### config.mk
export PLATFORM = ihp-sg13g2
export DESIGN_NAME = sram_port_arbiter_flat
export DESIGN_NICKNAME = d
export VERILOG_FILES = /design/src/rtl/sram_port_arbiter_if.sv /design/src/rtl/sram_port_arbiter.sv /design/src/flat_wrapper.sv
export SDC_FILE = /design/constraint.sdc
export NUM_CORES = 1
export LEC_CHECK = 0
export ABC_AREA = 1
export BUFFER_PORTS_ARGS = -buffer_cell sg13g2_buf_2
export CAP_MARGIN = 20
export CORE_MARGIN = 30
export CORE_UTILIZATION = 36
export CTS_CLUSTER_DIAMETER = 50
export DETAILED_ROUTE_END_ITERATION = 10
export GPL_TIMING_DRIVEN = 1
export PLACE_DENSITY = 0.83
export SETUP_SLACK_MARGIN = 0.4
export SYNTH_ARGS = -nofsm -noshare
export SYNTH_HDL_FRONTEND = slang
export SYNTH_SLANG_ARGS = --single-unit
### constraint.sdc
create_clock -name clk -period 1.1 [get_ports clk]
set_input_delay 0.22 -clock clk [delete_from_list [all_inputs] [get_ports clk]]
set_output_delay 0.22 -clock clk [all_outputs]
set_load 0.01 [all_outputs]
### src/rtl/sram_port_arbiter_if.sv
// One requester port of the SRAM arbiter: a valid/ready request channel
// and a read response channel that has no backpressure.
interface sram_port_arbiter_if #(
    parameter int AW = 32,
    parameter int DW = 32,
    parameter int MW = 4
);
    logic          valid;
    logic          ready;
    logic [AW-1:0] addr;
    logic          we;
    logic [DW-1:0] wdata;
    logic [MW-1:0] wem;
    logic          rsp_vld;
    logic [DW-1:0] rsp_dat;

    // Requester side: issues requests and consumes read responses.
    modport master (
        output valid, addr, we, wdata, wem,
        input  ready, rsp_vld, rsp_dat
    );

    // Arbiter side: accepts requests and returns read responses.
    modport slave (
        input  valid, addr, we, wdata, wem,
        output ready, rsp_vld, rsp_dat
    );
endinterface

### src/rtl/sram_port_arbiter.sv
// Shares one single-port SRAM between the bus port (b) and the conv core
// port (c). Grants are combinational with zero-cycle request-to-cs latency,
// and read data returns one cycle later to whichever port issued the read.
module sram_port_arbiter #(
    parameter int AW       = 32,
    parameter int DW       = 32,
    parameter int MW       = 4,
    parameter int RR_MODE  = 0,
    parameter int MAX_WAIT = 8
) (
    input  logic                   clk,
    input  logic                   rst,
    sram_port_arbiter_if.slave     b,
    sram_port_arbiter_if.slave     c,
    output logic                   ram_cs,
    output logic                   ram_we,
    output logic [AW-1:0]          ram_addr,
    output logic [DW-1:0]          ram_din,
    output logic [MW-1:0]          ram_wem,
    input  logic [DW-1:0]          ram_dout,
    output logic                   bus_forced
);

    localparam logic [7:0] MaxWait = 8'(MAX_WAIT);

    logic       rdPend_q,  rdPend_d;
    logic       rdOwner_q, rdOwner_d;
    logic       lastGnt_q, lastGnt_d;
    logic [7:0] waitCnt_q, waitCnt_d;

    logic gntBus;
    logic gntCore;
    logic forced;

    // Pick the winner: core-priority with a starvation guard, or round-robin
    // biased away from the last winner; nothing is granted while in reset.
    always_comb begin
        gntBus  = 1'b0;
        gntCore = 1'b0;
        forced  = 1'b0;
        if (!rst) begin
            if (RR_MODE == 0) begin
                forced = b.valid & c.valid & (waitCnt_q == MaxWait);
                gntBus = b.valid & (~c.valid | forced);
            end else begin
                gntBus = b.valid & (~c.valid | lastGnt_q);
            end
            gntCore = c.valid & ~gntBus;
        end
    end

    assign b.ready    = gntBus;
    assign c.ready    = gntCore;
    assign bus_forced = forced;

    // Steer the winning request onto the SRAM pins; idle pins are held at 0.
    always_comb begin
        ram_cs   = 1'b0;
        ram_we   = 1'b0;
        ram_addr = '0;
        ram_din  = '0;
        ram_wem  = '0;
        if (gntBus) begin
            ram_cs   = 1'b1;
            ram_we   = b.we;
            ram_addr = b.addr;
            ram_din  = b.wdata;
            ram_wem  = b.wem;
        end else if (gntCore) begin
            ram_cs   = 1'b1;
            ram_we   = c.we;
            ram_addr = c.addr;
            ram_din  = c.wdata;
            ram_wem  = c.wem;
        end
    end

    // Next state: remember who owns the read in flight, how long the bus has
    // been starved, and who won last for round-robin.
    always_comb begin
        rdPend_d  = (gntBus & ~b.we) | (gntCore & ~c.we);
        rdOwner_d = rdOwner_q;
        lastGnt_d = lastGnt_q;
        waitCnt_d = waitCnt_q;
        if (gntBus | gntCore) begin
            rdOwner_d = gntCore;
            lastGnt_d = gntCore;
        end
        if (!b.valid || gntBus) begin
            waitCnt_d = 8'd0;
        end else if (waitCnt_q != MaxWait) begin
            waitCnt_d = waitCnt_q + 8'd1;
        end
    end

    // State registers; reset drops any read that is still in flight.
    always_ff @(posedge clk) begin
        if (rst) begin
            rdPend_q  <= 1'b0;
            rdOwner_q <= 1'b0;
            lastGnt_q <= 1'b1;
            waitCnt_q <= 8'd0;
        end else begin
            rdPend_q  <= rdPend_d;
            rdOwner_q <= rdOwner_d;
            lastGnt_q <= lastGnt_d;
            waitCnt_q <= waitCnt_d;
        end
    end

    assign b.rsp_vld = ~rst & rdPend_q & ~rdOwner_q;
    assign c.rsp_vld = ~rst & rdPend_q & rdOwner_q;
    assign b.rsp_dat = b.rsp_vld ? ram_dout : '0;
    assign c.rsp_dat = c.rsp_vld ? ram_dout : '0;

endmodule
### src/flat_wrapper.sv
// flat-port wrapper written by rule: the top's interface ports become plain ports
module sram_port_arbiter_flat 
#(
    parameter int AW       = 32,
    parameter int DW       = 32,
    parameter int MW       = 4,
    parameter int RR_MODE  = 0,
    parameter int MAX_WAIT = 8
)
  (clk, rst, ram_cs, ram_we, ram_addr, ram_din, ram_wem, ram_dout, bus_forced, b_valid, b_addr, b_we, b_wdata, b_wem, b_ready, b_rsp_vld, b_rsp_dat, c_valid, c_addr, c_we, c_wdata, c_wem, c_ready, c_rsp_vld, c_rsp_dat);
  sram_port_arbiter_if #(.AW(AW), .DW(DW), .MW(MW)) b_i ();
  sram_port_arbiter_if #(.AW(AW), .DW(DW), .MW(MW)) c_i ();
  input  logic clk;
  input  logic rst;
  output logic ram_cs;
  output logic ram_we;
  output logic [AW-1:0] ram_addr;
  output logic [DW-1:0] ram_din;
  output logic [MW-1:0] ram_wem;
  input  logic [DW-1:0] ram_dout;
  output logic bus_forced;
  input wire logic [$bits(b_i.valid)-1:0] b_valid;
  input wire logic [$bits(b_i.addr)-1:0] b_addr;
  input wire logic [$bits(b_i.we)-1:0] b_we;
  input wire logic [$bits(b_i.wdata)-1:0] b_wdata;
  input wire logic [$bits(b_i.wem)-1:0] b_wem;
  output wire logic [$bits(b_i.ready)-1:0] b_ready;
  output wire logic [$bits(b_i.rsp_vld)-1:0] b_rsp_vld;
  output wire logic [$bits(b_i.rsp_dat)-1:0] b_rsp_dat;
  input wire logic [$bits(c_i.valid)-1:0] c_valid;
  input wire logic [$bits(c_i.addr)-1:0] c_addr;
  input wire logic [$bits(c_i.we)-1:0] c_we;
  input wire logic [$bits(c_i.wdata)-1:0] c_wdata;
  input wire logic [$bits(c_i.wem)-1:0] c_wem;
  output wire logic [$bits(c_i.ready)-1:0] c_ready;
  output wire logic [$bits(c_i.rsp_vld)-1:0] c_rsp_vld;
  output wire logic [$bits(c_i.rsp_dat)-1:0] c_rsp_dat;
  assign b_i.valid = b_valid;
  assign b_i.addr = b_addr;
  assign b_i.we = b_we;
  assign b_i.wdata = b_wdata;
  assign b_i.wem = b_wem;
  assign b_ready = b_i.ready;
  assign b_rsp_vld = b_i.rsp_vld;
  assign b_rsp_dat = b_i.rsp_dat;
  assign c_i.valid = c_valid;
  assign c_i.addr = c_addr;
  assign c_i.we = c_we;
  assign c_i.wdata = c_wdata;
  assign c_i.wem = c_wem;
  assign c_ready = c_i.ready;
  assign c_rsp_vld = c_i.rsp_vld;
  assign c_rsp_dat = c_i.rsp_dat;
  sram_port_arbiter #(.AW(AW), .DW(DW), .MW(MW), .RR_MODE(RR_MODE), .MAX_WAIT(MAX_WAIT)) u_core (.clk(clk), .rst(rst), .b(b_i), .c(c_i), .ram_cs(ram_cs), .ram_we(ram_we), .ram_addr(ram_addr), .ram_din(ram_din), .ram_wem(ram_wem), .ram_dout(ram_dout), .bus_forced(bus_forced));
endmodule
* Word-level counts from Yosys, hierarchy flattened
Cells that the tools add are included.
** Word-level totals
- Register bits :: 10
- Bits of input ports :: 174
- Logic and storage cells :: 42
** Cells by class
- Add/subtract/negate cells :: 1
- Eq/ne operators :: 2
- Muxes and demuxes :: 15
- Bitwise logic cells :: 18
- Reductions and logical operators :: 3
** Operators with widths (count)
- $mux 32 :: 6
- $and 1x1->1 :: 9
- $add 8x1->8 const B :: 1
- $eq 8x4->1 const B :: 1
- $mux 4 :: 2
- $ne 8x4->1 const B :: 1
- $mux 1 :: 7
- $not 1->1 :: 6
- $or 1x1->1 :: 3
- $reduce_or 2->1 :: 1
- $logic_not 1->1 :: 1
- $logic_or 1x1->1 :: 1

* Logic depth before layout (Yosys ltp)
- Depth after elaboration :: 9
- Mapped depth :: 9
- Mapped depth without buffers :: 8

* Worst setup path after synthesis
OpenSTA, ideal clock, no wires.
- Kind :: register -> output
- Start :: reg u_core.waitCnt_q[5]
- End :: out ram_addr[0]
- Arrival time :: 827 ps
- Data required time :: 880 ps
- Slack :: 53 ps
- Stages on the path, launching flop included :: 10
- Buffers on the path :: 2
- Cells stage by stage :: dfrbpq_1 -> nor2_2 -> nand3_1 -> nor2_2 -> nand2_2 -> nand2_2 -> buf_16 -> buf_16 -> nand3_1 -> nand2_1
** On the way
- Longest elaborated chain between the ends :: 9
- Elaborated cells on any way between the ends :: 10
** Ends and longest elaborated chain
- from (decl) :: RTL line sram_port_arbiter.sv:29 : logic [7:0] waitCnt_q, waitCnt_d;
- from (signal assigned) :: RTL line sram_port_arbiter.sv:107 : waitCnt_q <= waitCnt_d;
- $eq 8x4->1 * :: RTL line sram_port_arbiter.sv:43 : forced = b.valid & c.valid & (waitCnt_q == MaxWait);
- $and 1x1->1 * :: RTL line sram_port_arbiter.sv:43
- $or 1x1->1 * :: RTL line sram_port_arbiter.sv:44 : gntBus = b.valid & (~c.valid | forced);
- $and 1x1->1 * :: RTL line sram_port_arbiter.sv:44
- $not 1->1 :: RTL line sram_port_arbiter.sv:48 : gntCore = c.valid & ~gntBus;
- $and 1x1->1 :: RTL line sram_port_arbiter.sv:48
- $mux 1 :: RTL line sram_port_arbiter.sv:41 : if (!rst) begin
- $mux 32 :: RTL line sram_port_arbiter.sv:69 : end else if (gntCore) begin
- $mux 32 * :: RTL line sram_port_arbiter.sv:63 : if (gntBus) begin
- to (decl) :: RTL line flat_wrapper.sv:17 : output logic [AW-1:0] ram_addr;
Mark *: on every way between the ends. The rest lies on a longest branch, timed or not.

* Worst setup path after layout
- Start :: reg u_core.waitCnt_q[1]
- End :: out ram_din[18]
** On the way
- Longest elaborated chain between the ends :: 9
- Elaborated cells on any way between the ends :: 10
** Ends and longest elaborated chain
- $eq 8x4->1 * :: RTL line sram_port_arbiter.sv:43
- $and 1x1->1 * :: RTL line sram_port_arbiter.sv:43
- $or 1x1->1 * :: RTL line sram_port_arbiter.sv:44
- $and 1x1->1 * :: RTL line sram_port_arbiter.sv:44
- $not 1->1 :: RTL line sram_port_arbiter.sv:48
- $and 1x1->1 :: RTL line sram_port_arbiter.sv:48
- $mux 1 :: RTL line sram_port_arbiter.sv:41
- $mux 32 :: RTL line sram_port_arbiter.sv:69
- $mux 32 * :: RTL line sram_port_arbiter.sv:63
- to (decl) :: RTL line flat_wrapper.sv:18 : output logic [DW-1:0] ram_din;
Marked as above.

==> reports/qor.txt <==
Crit path time final -> 1.55 ns
CP max stage delay -> 0.19 ns
Clock Skew -> 0.00144 ns
CTS buffer count -> 3
Via count -> 4159
Core area -> 10600 sq um
Synth warn -> 1
Die Width -> 164 microns
Hold Crit Class -> input port to flip-flop
Htree depth -> 1
Wl on Metal2 -> 12.6 mm
Status -> finished with violations
Number of synthesized register bits -> 10
Final Net Count -> 971
Iter 0 DRT Violations -> 338
GRT Total Usage -> 11.2%
Slowest stage cell, crit path -> dfrbpq_2
HPWL Detailed -> 20.9 mm
Area growth syn-to-layout -> 131%
CTS tree -> built
Syn Area/Cell -> 9.80 sq um
Failing checks -> setup timing
Rows -> 27
Fill count -> 372
Num tapcells -> 0
PnR worst setup slack -> -0.447 ns
Routed Antenna Nets -> 0
Num ports -> 313
Slew Limit Fails -> 0
CP required -> 0.88 ns
Number of global-route vias before repair -> 3898
Routed WL per cell -> 33.0 microns
First drt pass iteration count -> 4
Total power -> 1.74 mW
Vias per inst -> 5.23
Relative slew slack -> 91.3%
Number of I/O port buffers -> 312
Clock transition at path regs -> 0.04 ns
CP Data Arrival Time -> 1.33 ns
Initial core utilization -> 37.0%
Global-route wire length before repair -> 31.7 mm
Critical path launch point type -> flip-flop
CP Capture Type -> primary output
Tcrit/Tclk final -> 141%
N_diodes -> 0
Post-Route WL -> 26.2 mm
WL Metal4 -> 1.18 mm
Grt ovf -> 0
CTS Root Cell -> buf_4
Layout cell share with drive strength beyond 1 -> 72.3%
Clock Latency Late Sink -> 0.17 ns
Setup TNS -> -30.58 ns
Max-fanout violation count -> 0
Final Hold Fails -> 0
Die area -> 27000 sq um
Max VDD drop -> 0.00355 V
Leak pwr -> 223 nW
Gpl congestion -> 0.655
Fmax -> 646 MHz
RSZ-0062 raised after global routing -> true
Final Setup Violations -> 116
Critical path type -> flip-flop to primary output
Cells after Synth -> 399
Mapped Area -> 3910 sq um
Drt drc -> 0
Worst Max-Slew Pin Slew -> 0.217 ns
Clk buf depth -> 2
Cell Chain, Critical Path -> nor2_2 > nand3_1 > nor2_2 > nand2_2 > buf_2 > nand2_2 > inv_8 > buf_16 > buf_16 > nand2_2 > nand2_2 > buf_2
Height of the die -> 164 microns
Clock sinks -> 10
Crit path max fanout -> 6
Share of the yosys chip area belonging to registers -> 12.5%
Netlist cell types -> 22
Routed wire length on Metal3 -> 12.4 mm
Max Cap Viol -> 0
Largest net degree at the start of global routing -> 9
CP most frequent cell -> nand2_2
Initial antenna violation count -> 0
PD cells -> 193 nW/um^2
## per-layer routing
metal	vias up	part of all wire (%)	track usage, %
Metal2	1912	48	25.5
Metal3	226	47	19.6
Metal5	-	0.11	0
Metal1	2011	-	-
Metal4	10	4.5	0.220
## sequential cells by signal (all words and copies together) (netlist names)
register / cells
u_core.waitCnt_q: 8
u_core.rdOwner_q: 1
u_core.rdPend_q: 1
## logic make-up (layout without fill, tap and decap cells)
group           count (synthesis)  after routing  synth area share [%]
other cells                     1             10                 0.186
xor+xnor                        1              1                 0.371
compound gates                  2              2                 0.464
flops                          10             10                  12.5
buf+inv                        74            461                  23.8
simple gates                  311            311                  62.6
## Yosys cell counts
cell | n | area share [%]
nand2_1 | 143 | 27
nand3_1 | 76 | 18
nor2_1 | 73 | 14
inv_1 | 42 | 5.8
dfrbpq_1 | 10 | 13
buf_16 | 8 | 9.3
buf_1 | 7 | 1.3
buf_4 | 7 | 2.6
buf_8 | 7 | 4.2
nor2b_1 | 4 | 0.93
nor3_1 | 4 | 0.93
nand2_2 | 3 | 0.83
nor2_2 | 3 | 0.83
a21oi_1 | 2 | 0.46
inv_2 | 2 | 0.37
nand2b_1 | 2 | 0.46
and2_1 | 1 | 0.23
buf_2 | 1 | 0.23
nand4_1 | 1 | 0.28
nor3_2 | 1 | 0.42
tiehi | 1 | 0.19
xnor2_1 | 1 | 0.37
## timing repair
action | CTS | global route
gates resized for setup | 86 | 136
setup endpoints to repair | 149 | 149
hold buffers | 0 | 0
pin swaps | 17 | 24
cloned | 0 | 0
setup buffers | 19 | 3
## final timing paths
check | startpoint | end | slack, ns | cells past startpoint
worst max-delay path | u_core.waitCnt_q[1] | ram_din[18] | -0.45 | 12
worst min-delay path | b_we | u_core.rdPend_q | 0.24 | 4
worst max register to register | u_core.waitCnt_q[1] | u_core.waitCnt_q[4] | -0.08 | 11
worst min register to register | u_core.waitCnt_q[0] | u_core.waitCnt_q[0] | 0.36 | 2
## power by group
group	switching, mW	internal (mW)
registers	0.00295	0.500
clock network	0.0804	0.100
logic	0.471	0.589
## layout make-up
type | instances | area [sq um] | share of cell area (%)
repair buffers | 414 | 5000 | 55.2
multi-input cells | 314 | 3160 | 34.9
flip-flops and latches | 10 | 497 | 5.49
inverters | 44 | 279 | 3.09
tie cells | 10 | 72.6 | 0.802
clock buffers | 3 | 43.5 | 0.481
## cells in the final DEF (no fill, tap or decap)
| master | instances |
|---|---|
| buf_4 | 5 |
| inv_8 | 2 |
| nor2_1 | 4 |
| dfrbpq_2 | 4 |
| nand4_1 | 1 |
| and2_1 | 1 |
| nand2_1 | 38 |
| buf_2 | 316 |
| inv_4 | 2 |
| xnor2_1 | 1 |
| inv_1 | 38 |
| nor2b_2 | 4 |
| dfrbpq_1 | 6 |
| nor2_2 | 72 |
| inv_2 | 2 |
| nand2_2 | 108 |
| buf_16 | 24 |
| nand3_1 | 76 |
| tiehi | 10 |
| buf_8 | 30 |
| a21oi_2 | 1 |
| a21oi_1 | 1 |
| nor3_2 | 5 |
| nand2b_1 | 2 |
| buf_1 | 42 |
## critical path: cells and delay by family, from the launching register on
family / cells / cell delay (ns)
flops: 1 / 0.19
simple gates: 7 / 0.56
buf+inv: 5 / 0.42
## through the flow
stage / setup slack, ns / util [%] / std cells / cell area (sq um) / hold WS, ns
CTS: -0.331 / 75.5 / 792 / 7990 / 0.242
global route: -0.532 / 85.5 / 795 / 9050 / 0.250
finish: -0.447 / 85.5 / 795 / 9050 / 0.245
floorplan: 0.0732 / - / 408 / 4390 / 0.254
global placement: -0.116 / 68.0 / 769 / 7200 / 0.310
detailed placement: -0.313 / 68.1 / 770 / 7200 / 0.318
Power figures use the tool's default switching activity.
